### src/rtl/ex_muldiv_if.sv
// Bundle between the ID/EX register, the iterative mul/div unit and the EX/MEM register.
interface ex_muldiv_if #(
  parameter int XLEN           = 32,
  parameter int XREG_ADDRWIDTH = 5
);
  logic                      flush;
  logic [6:0]                opcode_in;
  logic [2:0]                func3_in;
  logic [6:0]                func7_in;
  logic [XLEN-1:0]           rs1_in;
  logic [XLEN-1:0]           rs2_in;
  logic                      rd_en_in;
  logic [XREG_ADDRWIDTH-1:0] rd_addr_in;
  logic                      stall_out;
  logic                      busy;
  logic                      result_valid;
  logic [XLEN-1:0]           result;
  logic                      rd_en_out;
  logic [XREG_ADDRWIDTH-1:0] rd_addr_out;

  modport master (
    output flush, opcode_in, func3_in, func7_in, rs1_in, rs2_in, rd_en_in, rd_addr_in,
    input  stall_out, busy, result_valid, result, rd_en_out, rd_addr_out
  );

  modport slave (
    input  flush, opcode_in, func3_in, func7_in, rs1_in, rs2_in, rd_en_in, rd_addr_in,
    output stall_out, busy, result_valid, result, rd_en_out, rd_addr_out
  );
endinterface

### src/rtl/ex_muldiv.sv
// Iterative RV32M multiply/divide for the EX stage: shift-add multiply, restoring divide,
// one bit per cycle on operand magnitudes, sign fixed up when the result is written.
//
// state | meaning
// IDLE  | waiting for an M-op; start cycle stalls the pipe, div special cases finish here
// BUSY  | one multiplier/quotient bit per cycle, counter runs 0..ITER-1
// DONE  | result and writeback fields valid for one cycle, then back to IDLE
module ex_muldiv #(
  parameter int XLEN           = 32,
  parameter int XREG_ADDRWIDTH = 5,
  parameter int ITER           = 32
) (
  input  logic       clk,
  input  logic       rst,
  ex_muldiv_if.slave bus
);
  localparam int              CW      = $clog2(ITER);
  localparam logic [CW-1:0]   LAST    = CW'(ITER - 1);
  localparam logic [XLEN-1:0] MIN_NEG = {1'b1, {(XLEN-1){1'b0}}};

  typedef enum logic [1:0] {IDLE, BUSY, DONE} state_t;
  state_t state, state_next;

  logic [2:0]                op_q;
  logic                      rd_en_q;
  logic [XREG_ADDRWIDTH-1:0] rd_addr_q;
  logic                      neg_q;
  logic [XLEN-1:0]           opb_q;
  logic [2*XLEN-1:0]         acc_q;
  logic [XLEN-1:0]           rem_q;
  logic [CW-1:0]             count_q;

  logic            is_m, start, is_div, a_signed, b_signed, sign_a, sign_b;
  logic            div_zero, div_ovf, special, neg_start;
  logic [XLEN-1:0] abs_a, abs_b, special_res;

  assign is_m   = (bus.opcode_in == 7'b0110011) && (bus.func7_in == 7'b0000001);
  assign start  = (state == IDLE) && is_m && !bus.flush;
  assign is_div = bus.func3_in[2];

  always_comb begin
    a_signed = 1'b0;
    b_signed = 1'b0;
    case (bus.func3_in)
      3'b001, 3'b100, 3'b110: begin
        a_signed = 1'b1;
        b_signed = 1'b1;
      end
      3'b010:  a_signed = 1'b1;
      default: ;
    endcase
  end

  assign sign_a    = a_signed & bus.rs1_in[XLEN-1];
  assign sign_b    = b_signed & bus.rs2_in[XLEN-1];
  assign abs_a     = sign_a ? -bus.rs1_in : bus.rs1_in;
  assign abs_b     = sign_b ? -bus.rs2_in : bus.rs2_in;
  // remainder follows the dividend; everything else follows the product/quotient sign
  assign neg_start = (is_div && bus.func3_in[1]) ? sign_a : (sign_a ^ sign_b);

  assign div_zero    = is_div && (bus.rs2_in == '0);
  assign div_ovf     = is_div && !bus.func3_in[0] && (bus.rs1_in == MIN_NEG) && (bus.rs2_in == '1);
  assign special     = div_zero || div_ovf;
  assign special_res = div_ovf  ? (bus.func3_in[1] ? '0 : MIN_NEG)
                                : (bus.func3_in[1] ? bus.rs1_in : '1);

  logic [XLEN:0]     mul_sum, rem_shift, rem_diff;
  logic [XLEN-1:0]   rem_step, div_sel, final_res;
  logic [2*XLEN-1:0] acc_step, prod_signed;

  always_comb begin
    mul_sum   = {1'b0, acc_q[2*XLEN-1:XLEN]} + ({(XLEN+1){acc_q[0]}} & {1'b0, opb_q});
    rem_shift = {rem_q, acc_q[XLEN-1]};
    rem_diff  = rem_shift - {1'b0, opb_q};
    rem_step  = rem_diff[XLEN] ? rem_shift[XLEN-1:0] : rem_diff[XLEN-1:0];
    if (op_q[2])
      acc_step = {acc_q[2*XLEN-1:XLEN], acc_q[XLEN-2:0], ~rem_diff[XLEN]};
    else
      acc_step = {mul_sum, acc_q[XLEN-1:1]};
    prod_signed = neg_q ? -acc_step : acc_step;
    div_sel     = op_q[1] ? rem_step : acc_step[XLEN-1:0];
    if (op_q[2])
      final_res = neg_q ? -div_sel : div_sel;
    else if (op_q == 3'b000)
      final_res = prod_signed[XLEN-1:0];
    else
      final_res = prod_signed[2*XLEN-1:XLEN];
  end

  always_ff @(posedge clk or posedge rst) begin
    if (rst) state <= IDLE;
    else     state <= state_next;
  end

  always_comb begin
    state_next    = state;
    bus.stall_out = 1'b0;
    case (state)
      IDLE: if (start) begin
        bus.stall_out = 1'b1;
        state_next    = special ? DONE : BUSY;
      end
      BUSY: begin
        bus.stall_out = 1'b1;
        if (bus.flush)            state_next = IDLE;
        else if (count_q == LAST) state_next = DONE;
      end
      DONE:    state_next = IDLE;
      default: state_next = IDLE;
    endcase
  end

  assign bus.busy = (state != IDLE);

  always_ff @(posedge clk or posedge rst) begin
    if (rst) begin
      op_q             <= '0;
      rd_en_q          <= 1'b0;
      rd_addr_q        <= '0;
      neg_q            <= 1'b0;
      opb_q            <= '0;
      acc_q            <= '0;
      rem_q            <= '0;
      count_q          <= '0;
      bus.result       <= '0;
      bus.result_valid <= 1'b0;
      bus.rd_en_out    <= 1'b0;
      bus.rd_addr_out  <= '0;
    end else begin
      bus.result_valid <= 1'b0;
      bus.rd_en_out    <= 1'b0;
      case (state)
        IDLE: if (start) begin
          op_q      <= bus.func3_in;
          rd_en_q   <= bus.rd_en_in;
          rd_addr_q <= bus.rd_addr_in;
          neg_q     <= neg_start;
          opb_q     <= is_div ? abs_b : abs_a;
          acc_q     <= {{XLEN{1'b0}}, (is_div ? abs_a : abs_b)};
          rem_q     <= '0;
          count_q   <= '0;
          if (special) begin
            bus.result       <= special_res;
            bus.result_valid <= 1'b1;
            bus.rd_en_out    <= bus.rd_en_in;
            bus.rd_addr_out  <= bus.rd_addr_in;
          end
        end
        BUSY: if (!bus.flush) begin
          acc_q   <= acc_step;
          rem_q   <= rem_step;
          count_q <= count_q + 1'b1;
          if (count_q == LAST) begin
            bus.result       <= final_res;
            bus.result_valid <= 1'b1;
            bus.rd_en_out    <= rd_en_q;
            bus.rd_addr_out  <= rd_addr_q;
          end
        end
        default: ;
      endcase
    end
  end
endmodule

### src/flat_wrapper.sv
// flat-port wrapper written by rule: the top's interface ports become plain ports
module ex_muldiv_flat 
#(
  parameter int XLEN           = 32,
  parameter int XREG_ADDRWIDTH = 5,
  parameter int ITER           = 32
)
  (clk, rst, bus_flush, bus_opcode_in, bus_func3_in, bus_func7_in, bus_rs1_in, bus_rs2_in, bus_rd_en_in, bus_rd_addr_in, bus_stall_out, bus_busy, bus_result_valid, bus_result, bus_rd_en_out, bus_rd_addr_out);
  ex_muldiv_if #(.XLEN(XLEN), .XREG_ADDRWIDTH(XREG_ADDRWIDTH)) bus_i ();
  input  logic clk;
  input  logic rst;
  input wire logic [$bits(bus_i.flush)-1:0] bus_flush;
  input wire logic [$bits(bus_i.opcode_in)-1:0] bus_opcode_in;
  input wire logic [$bits(bus_i.func3_in)-1:0] bus_func3_in;
  input wire logic [$bits(bus_i.func7_in)-1:0] bus_func7_in;
  input wire logic [$bits(bus_i.rs1_in)-1:0] bus_rs1_in;
  input wire logic [$bits(bus_i.rs2_in)-1:0] bus_rs2_in;
  input wire logic [$bits(bus_i.rd_en_in)-1:0] bus_rd_en_in;
  input wire logic [$bits(bus_i.rd_addr_in)-1:0] bus_rd_addr_in;
  output wire logic [$bits(bus_i.stall_out)-1:0] bus_stall_out;
  output wire logic [$bits(bus_i.busy)-1:0] bus_busy;
  output wire logic [$bits(bus_i.result_valid)-1:0] bus_result_valid;
  output wire logic [$bits(bus_i.result)-1:0] bus_result;
  output wire logic [$bits(bus_i.rd_en_out)-1:0] bus_rd_en_out;
  output wire logic [$bits(bus_i.rd_addr_out)-1:0] bus_rd_addr_out;
  assign bus_i.flush = bus_flush;
  assign bus_i.opcode_in = bus_opcode_in;
  assign bus_i.func3_in = bus_func3_in;
  assign bus_i.func7_in = bus_func7_in;
  assign bus_i.rs1_in = bus_rs1_in;
  assign bus_i.rs2_in = bus_rs2_in;
  assign bus_i.rd_en_in = bus_rd_en_in;
  assign bus_i.rd_addr_in = bus_rd_addr_in;
  assign bus_stall_out = bus_i.stall_out;
  assign bus_busy = bus_i.busy;
  assign bus_result_valid = bus_i.result_valid;
  assign bus_result = bus_i.result;
  assign bus_rd_en_out = bus_i.rd_en_out;
  assign bus_rd_addr_out = bus_i.rd_addr_out;
  ex_muldiv #(.XLEN(XLEN), .XREG_ADDRWIDTH(XREG_ADDRWIDTH), .ITER(ITER)) u_core (.clk(clk), .rst(rst), .bus(bus_i));
endmodule
### config.mk
export PLATFORM = asap7
export DESIGN_NAME = ex_muldiv_flat
export DESIGN_NICKNAME = d
export VERILOG_FILES = /design/src/rtl/ex_muldiv_if.sv /design/src/rtl/ex_muldiv.sv /design/src/flat_wrapper.sv
export SDC_FILE = /design/constraint.sdc
export NUM_CORES = 1
export LEC_CHECK = 0
export BUFFER_PORTS_ARGS = -buffer_cell BUFx2_ASAP7_75t_R
export CORE_ASPECT_RATIO = 0.7
export CORE_UTILIZATION = 68
export CORNER = WC
export DETAILED_ROUTE_END_ITERATION = 10
export PLACE_DENSITY = 0.89
export SETUP_SLACK_MARGIN = 40.0
export SYNTH_ARGS = -nofsm -noshare
export SYNTH_HDL_FRONTEND = slang
export SYNTH_SLANG_ARGS = --single-unit
export TNS_END_PERCENT = 10
### constraint.sdc
# times in ps, capacitances in fF
create_clock -name clk -period 2630 [get_ports clk]
set_input_delay 131.5 -clock clk [delete_from_list [all_inputs] [get_ports clk]]
set_output_delay 131.5 -clock clk [all_outputs]
set_load 1 [all_outputs]
==> reports/metrics.cfg, run 1 <==
[timing]
setup_tns_ps=0
fmaxAchievable_mhz=731
timing.hold.ws_ps=37.2
setup_violations=0
period_share=0.520
tightest_slew_ps=327
relSlewSlack=-0.0209
fin_crit_ps=1367
maxSlewViolCount=20
finalHoldViolCount=0
grt_setup_unrepaired=no
clock_skew_ps=18.6

[floorplan]
core_sq_um=515
die_w_microns=29.3
initial_core_util=0.689
die_area_sq_um=619
num_io_pins=131
die_h_microns=21.1
rows=70

[clocking]
cts_buffers=17
clockBufferDepth=2
ctsResizeCount=0
cts_hold_buf=0
insertion_delay_ps=130
tritoncts=done
cts_setup_buffers=0
htree_levels=4
clockRootBuffer=BUFx8
clock_sinks=184
clk_pin_slew_ps=25

[power]
clkPwrFrac=0.432
comb_power_share=0.290
leakage_uw=4.68
vdd.ir_drop.worst_mv=0.574
p_int_uw=102
switchingPower_uw=59.1
p_sw_frac=0.357
powerDensity_nw_per_um2=448
pwr-share-seq=0.277

[global_route]
grt_pass1_wl_mm=15.1
grt_overflow=0
grt_max_degree=99
first_global_vias=26500
gr-usage-all-layers=0.193

[critical_path]
startpoint_type=flip-flop
critPathMaxStageDelay_ps=137
crit_required_ps=2717
worstSetupEndpointType=flip-flop
crit_type=flip-flop to flip-flop
cp.arrival_ps=1454
cp_max_fo=30
crit_path_frequent_cell=OA31x2
crit_buf_inv=4
slowest_stage=XNOR2x2
crit_chain=INVx1 -> AND2x2 -> FAx1 -> INVx1 -> MAJx2 -> AOI211x1 -> OA31x2 -> AO211x2 -> AOI211x1 -> BUFx2 -> XNOR2x2 -> BUFx2 -> OA31x2 -> OA31x2 -> AND4x1 -> AND5x1 -> AO21x1 -> XNOR2x2 -> NOR2x1 -> OA31x2
crit_family=compound AO/OA/AOI/OAI gates

[drt]
routed_via_density=9.56
dr.pass1.iters=5
routedWlPerCell_microns=3.16
drt_wl_total_mm=10.3
drc=0
drt_iter0_markers=1080
num_vias=31100
ant_nets=0

[placement]
io_buffer_count=130
gp_congestion=0.710
hpwl_mm=7.92

[yosys]
yosys.area.top_type=DFFASRHQNx1
synth_area_sq_um=355
yosysSeqAreaShare=0.196
synth_area_per_cell_sq_um=0.120
synthFlopType=DFFASRHQNx1
yosysWarnings=1
yosysUniqueCellTypes=50
synthTopCellsByCount=AO21x1 (278), AND2x2 (266), BUFx2 (243)
synth_seq_cells=184
synth_top_area_frac=0.196
yosysMostFrequentCell=AO21x1
ys_async_sr_fraction=1.00
ys_top_cells_by_area=DFFASRHQNx1 (20%), XNOR2x2 (8.2%), AO21x1 (6.8%)
syn_inst=2960

[cells_and_area]
syn2layout_area_growth_pct=4.31
fillers=2476
drive_above_1_share=0.387
fin_nets=3159
antenna_cells=0

[run_status]
outcome=finished with violations
violations=slew limit

[hold_path]
worstHoldPathType=input pin to async pin

[flow_run]
cap_violations=0

power by group through the flow:
stage / clock, uW / sequential (uW) / combinational, uW
after floorplan: 0 / 45.9 / 40.9
after global placement: 0 / 46.8 / 46.1
after detailed placement: 0 / 46.9 / 46.7
after CTS: 71.4 / 46.0 / 46.9
after global routing: 73.9 / 46.1 / 49.2
final: 71.7 / 46.0 / 48.1
placed cells by master (no fill, tap or decap), drive strengths merged, types with 87 or more instances in the layout:
cell type / instances
DFFASRHQN: 184
XOR2: 87
NAND2: 199
TIEHI: 184
OR3: 96
AND2: 266
NOR2: 101
AND3: 146
AO21: 280
OA21: 146
XNOR2: 186
BUF: 180
OA211: 149
INV: 206
registers in the layout, indices dropped and copies added (netlist names), 3 cells and up:
name and count:
u_core.acc_q 64, u_core.bus.result 32, u_core.opb_q 32, u_core.rem_q 32, u_core.bus.rd_addr_out 5, u_core.count_q 5
u_core.rd_addr_q 5, u_core.op_q 3
path summary, 6_finish.rpt:
| kind | start | endpoint | slack, ps | cells after the start |
|---|---|---|---|---|
| min reg2reg | u_core.acc_q[17] | u_core.acc_q[17] | 89 | 1 |
| min | rst | u_core.acc_q[6] | 37 | 2 |
| min in group clk | bus_rd_addr_in[3] | u_core.rd_addr_q[3] | 45 | 2 |
| max reg2reg | u_core.opb_q[0] | u_core.bus.result[26] | 1263 | 20 |
| max in group asynchronous | rst | u_core.rem_q[19] | 2368 | 3 |
| max | u_core.opb_q[0] | u_core.bus.result[26] | 1263 | 20 |
area by class of cell:
type / instances / area [sq um] / share of cell area
Tap cell: 176 / 5.13 / 0.0139
Inverter: 200 / 8.88 / 0.0240
Clock inverter: 14 / 3.40 / 0.00917
Multi-Input combinational cell: 2318 / 257 / 0.695
Sequential cell: 184 / 69.8 / 0.188
Clock buffer: 18 / 5.38 / 0.0145
Tie cell: 184 / 8.05 / 0.0217
Timing Repair Buffer: 162 / 12.4 / 0.0335
routing by layer:
metal | wire, microns | GRT usage
M2 | 2820 | 0.444
M6 | 61 | 0.00583
M5 | 328 | 0.0387
M3 | 4580 | 0.351
M7 | 0 | 0
M4 | 2480 | 0.113
kinds of logic (layout without fill, tap and decap cells):
group                      after synthesis  in the layout  share of synthesized area
DFF                                    184            184                      0.196
and+or+nand+nor                       1068           1068                      0.278
other                                    1            184                   0.000123
adders and majority gates               19             19                    0.00743
AOI/OAI and AO/OA                      958            958                      0.316
buffers and inverters                  457            394                     0.0786
xor gates and xnor gates               273            273                      0.124
through the flow:
stage               setup WS, ps  utilization  instance area, sq um  total power, uW  cells
floorplan                   1460            -                   363             86.9   3143
global placement            1330        0.702                   362             92.9   3224
detailed placement          1308        0.702                   362             93.6   3224
CTS                         1295        0.719                   370              164   3256
global route                1229        0.719                   370              169   3256
finish                      1263        0.719                   370              166   3256
No activity file was read; power rests on OpenSTA's default activity.
==> run 2: changes to the inputs <==
- CORE_UTILIZATION: 68 -> 63
- PLACE_DENSITY: 0.89 -> 0.84
- clock period: 2630 -> 1335 ps (I/O delays scaled with it)
==> run 2 against run 1 <==
Effect of this change:
- clock power rose by 97%
- hold slack worse by 32 ps
- wire length grew 1.2%
- clock-buffer cell count did not move
- global-route usage is 1.1 points lower
- design area grew 0.29%
- critical path type unchanged
- critical path depth fell by 1
- non-clock buffer count increased by 17
- sequential power increased by 96%
- the flow now finishes without violations
- die area grew 7.3%
==> reports/metrics.cfg, run 2 (synthesis gave the netlist of run 1 again) <==
[placement]
io_buffer_count=130
gp_congestion=0.704
pre_cts_ws_ps=160
placed_cell_area_sq_um=362
hpwl_mm=8.09

[timing]
setup_violations=0
relSlewSlack=0.109
period_share=0.901
fmaxAchievable_mhz=831
clock_skew_ps=12.0
grt_setup_unrepaired=no
tightest_slew_ps=285
maxSlewViolCount=0
fin_crit_ps=1203
setup_tns_ps=0
setup_ws_ps=132
finalHoldViolCount=0

[clocking]
clock_sinks=184
clockRootBuffer=BUFx8
tritoncts=done
htree_levels=4
cts_hold_buf=9
cts_buffers=17
insertion_delay_ps=124
clockBufferDepth=2
cts_setup_buffers=0
clk_pin_slew_ps=24
ctsResizeCount=0

[floorplan]
core_sq_um=558
rows=73
die_area_sq_um=664
die_w_microns=30.4
num_io_pins=131
die_h_microns=21.9
initial_core_util=0.637

[cells_and_area]
largest_register=u_core.acc_q
fin_util=0.666
fin_nets=3176
drive_above_1_share=0.390
antenna_cells=0
final_common_cell=AO21x1
fillers=2759
syn2layout_area_growth_pct=4.61
largest_register_ffs=64
multiInputGateArea_sq_um=257
ff_latch_area_sq_um=69.8
design_area_sq_um=371
layout_common_cells=AO21x1 (278), AND2x2 (266), NAND2x1 (199), INVx1 (196)

[critical_path]
cp_max_fo=32
startpoint=u_core.opb_q[0]
crit_type=flip-flop to flip-flop
crit_required_ps=1446
cp.arrival_ps=1314
startpoint_type=flip-flop
worstSetupEndpointType=flip-flop
worst_r2r_startpoint=u_core.opb_q[0]

[drt]
drt_iter0_markers=1023
dr.pass1.iters=4
wl_m3_mm=4.63
routed.top_layer=M6
routedWlPerCell_microns=3.17
num_vias=31400
drc=0
routed_via_density=9.57
wirelength_m2_mm=3.05
wl_m4_mm=2.44
ant_nets=0
drt_wl_total_mm=10.4

[global_route]
gr-usage-all-layers=0.181
grt_max_degree=69
first_global_vias=26200
grt_overflow=0
grt_pass1_wl_mm=15.1

[power]
leakage_uw=4.70
vdd.ir_drop.worst_mv=1.06
p_total_uw=322
powerDensity_nw_per_um2=867

[run_status]
outcome=complete, no violations

[hold_path]
worstHoldPathType=input pin to flip-flop
min_from=bus_rd_addr_in[3]

[flow_run]
cap_violations=0

-- run 2: critical path, stage by stage (launching register included) --
cell and delay (ps):
DFFASRHQNx1 123, INVx1 37, AND2x2 42, FAx1 43, INVx1 27, MAJx2 54, AOI211x1 47, OA31x2 63
AO211x2 57, AOI211x1 50, XNOR2x2 144, BUFx2 116, OR3x1 53, AND4x1 62, AND3x1 44, AO31x2 32
AND3x1 49, NOR3x1 26, OR5x1 74, AND2x2 35
-- run 2: routing by layer --
metal,track usage,vias up
M1,-,10600
M2,0.420,16600
M3,0.333,3796
M4,0.109,347
M5,0.0297,30
M6,0.00222,0
M7,0,-
-- run 2: final timing paths --
kind                                    endpoint  slack [ps]  depth (start not counted)
setup / recovery           u_core.bus.result[29]         132                         19
hold / removal               u_core.rd_addr_q[3]           6                          3
setup reg to reg           u_core.bus.result[29]         132                         19
hold reg to reg                 u_core.acc_q[17]          88                          1
max in group asynchronous       u_core.rem_q[28]         977                          5
min in group asynchronous        u_core.acc_q[5]          15                          3
-- run 2: metrics by stage --
step,cells,hold WS (ps)
2_1_floorplan,3143,79.6
3_3_place_gp,3238,88.2
3_5_place_dp,3238,87.9
4_1_cts,3279,1.67
5_1_grt,3280,1.55
6_report,3280,5.57
-- run 2: area by class of cell --
class                           instances  area share
Multi-Input combinational cell       2318       0.693
Sequential cell                       184       0.188
Timing Repair Buffer                  179      0.0363
Inverter                              200      0.0239
Tie cell                              184      0.0217
Clock buffer                           18      0.0145
Tap cell                              183      0.0144
Clock inverter                         14     0.00852
-- run 2: power breakdown --
| group | total, uW | internal (uW) | leakage [uW] | switching (uW) |
|---|---|---|---|---|
| registers | 90.2 | 85.6 | 0.401 | 4.17 |
| logic | 91.1 | 40.3 | 4.15 | 46.7 |
| clock network | 141 | 74.8 | 0.149 | 65.9 |
| total | 322 | 201 | 4.70 | 117 |
==> run 3: changes to the inputs <==
- CAP_MARGIN: default -> 20
- CTS_CLUSTER_DIAMETER: default -> 10
- PLACE_DENSITY: 0.84 -> 0.9
==> run 3 against run 2 <==
Effect of this change:
- sequential power about the same
- critical path depth is the same
- sequential share of layout area hardly changed
- maximum frequency is 1.2% higher
- total power decreased by 0.24%
- worst setup slack improved by 14 ps
- flip-flop and latch count did not move
- hold slack gained 0.74 ps
- design area barely moved
==> reports/metrics.cfg, run 3 (synthesis gave the netlist of run 1 again) <==
[run_status]
outcome=complete, no violations

[drt]
routed_via_density=9.56
drc=0
drt_wl_total_mm=10.3
num_vias=31300
wl_m3_mm=4.51
routedWlPerCell_microns=3.13
wl_m4_mm=2.48
drt_iter0_markers=1173
ant_nets=0
dr.pass1.iters=5
wirelength_m2_mm=2.90

[global_route]
grt_overflow=0
first_global_vias=26600
grt_pass1_wl_mm=15.0
grt_max_degree=99
gr-usage-all-layers=0.179

[critical_path]
cp_max_fo=31
crit_family=compound AO/OA/AOI/OAI gates
crit_chain=INVx1 -> AND2x2 -> FAx1 -> INVx1 -> MAJx2 -> AOI211x1 -> OA31x2 -> AO211x2 -> AOI211x1 -> XNOR2x2 -> BUFx3 -> NOR3x1 -> OA31x2 -> AND3x1 -> AND5x1 -> AO21x1 -> XNOR2x2 -> NOR2x1 -> OA31x2
worstSetupEndpointType=flip-flop
cp.arrival_ps=1278
crit_path_frequent_cell=OA31x2
slowest_stage=DFFASRHQNx1
crit_required_ps=1423
critPathMaxStageDelay_ps=125
crit_type=flip-flop to flip-flop
crit_buf_inv=3
startpoint_type=flip-flop

[timing]
grt_setup_unrepaired=no
maxSlewViolCount=0
finalHoldViolCount=0
setup_tns_ps=0
fmaxAchievable_mhz=841
setup_violations=0
fin_crit_ps=1189
relSlewSlack=0.0990
clock_skew_ps=11.2
setup_ws_ps=146
period_share=0.891
tightest_slew_ps=288

[clocking]
cts_buffers=17
htree_levels=4
clock_sinks=184
insertion_delay_ps=124
clk_pin_slew_ps=23
ctsResizeCount=0
clockBufferDepth=2
tritoncts=done
clockRootBuffer=BUFx8

[cells_and_area]
largest_register=u_core.acc_q
multiInputGateArea_sq_um=257
fin_util=0.666
drive_above_1_share=0.390
layout_common_cells=AO21x1 (278), AND2x2 (266), NAND2x1 (199), INVx1 (196)
final_common_cell=AO21x1
fillers=2542
syn2layout_area_growth_pct=4.57
fin_nets=3173
largest_register_ffs=64
ff_latch_area_sq_um=69.8
antenna_cells=0

[floorplan]
core_sq_um=558
die_area_sq_um=664
num_io_pins=131
rows=73
die_w_microns=30.4
initial_core_util=0.637
die_h_microns=21.9

[hold_path]
worstHoldPathType=input pin to flip-flop

[placement]
io_buffer_count=130
pre_cts_ws_ps=172
gp_congestion=0.709
hpwl_mm=7.92

[power]
powerDensity_nw_per_um2=866
vdd.ir_drop.worst_mv=1.10
leakage_uw=4.71

[flow_run]
cap_violations=0

[run 3: final timing paths]
| kind | start | to | slack (ps) | depth (start not counted) |
|---|---|---|---|---|
| min reg2reg | u_core.acc_q[16] | u_core.acc_q[16] | 92 | 1 |
| min | bus_rd_addr_in[2] | u_core.rd_addr_q[2] | 6 | 3 |
| min in group asynchronous | rst | u_core.acc_q[5] | 15 | 3 |
| max in group asynchronous | rst | u_core.acc_q[61] | 1064 | 4 |
| max reg2reg | u_core.opb_q[0] | u_core.bus.result[26] | 146 | 19 |
| max | u_core.opb_q[0] | u_core.bus.result[26] | 146 | 19 |
[run 3: power breakdown]
group	total [uW]	switching, uW	leakage [uW]	internal [uW]
clock	140	64.0	0.148	76.1
combinational	90.9	46.5	4.16	40.2
sequential	90.2	4.13	0.401	85.7
[run 3: per-stage QoR]
| step | std cells | instance area (sq um) | total power, uW | hold WS, ps |
|---|---|---|---|---|
| global placement | 3236 | 362 | 178 | 87.4 |
| global route | 3277 | 371 | 327 | 1.86 |
| CTS | 3277 | 371 | 318 | 2.10 |
| finish | 3277 | 371 | 321 | 6.31 |
| floorplan | 3143 | 363 | 167 | 79.6 |
| detailed placement | 3236 | 362 | 180 | 88.8 |
[run 3: layout make-up]
cell class              instances  area share
clock buffers                  19      0.0150
repair buffers                176      0.0365
well taps                     183      0.0144
inverters                     200      0.0239
clock inverters                13     0.00746
flip-flops and latches        184       0.188
tie cells                     184      0.0217
multi-input cells            2318       0.693
[run 3: routing by layer]
| layer | up-vias | share of wire | global-route usage |
|---|---|---|---|
| M5 | 36 | 0.030 | 0.0328 |
| M2 | 16300 | 0.28 | 0.414 |
| M7 | - | 0 | 0 |
| M3 | 3975 | 0.44 | 0.328 |
| M1 | 10600 | - | - |
| M4 | 423 | 0.24 | 0.104 |
| M6 | 0 | 0.0055 | 0.00259 |
[run 3: what timing repair did]
| item | CTS | global route |
|---|---|---|
| setup endpoints to repair | 0 | 0 |
| setup buffers | 0 | 0 |
| hold endpoints to repair | 51 | 0 |
| hold buffers | 9 | 0 |
[run 3: worst register-to-register path, stage by stage, from the launching register on]
cell,delay [ps]
DFFASRHQNx1,125
INVx1,40
AND2x2,44
FAx1,42
INVx1,27
MAJx2,54
AOI211x1,43
OA31x2,63
AO211x2,58
AOI211x1,51
XNOR2x2,124
BUFx3,93
NOR3x1,36
OA31x2,59
AND3x1,57
AND5x1,82
AO21x1,38
XNOR2x2,56
NOR2x1,19
OA31x2,45
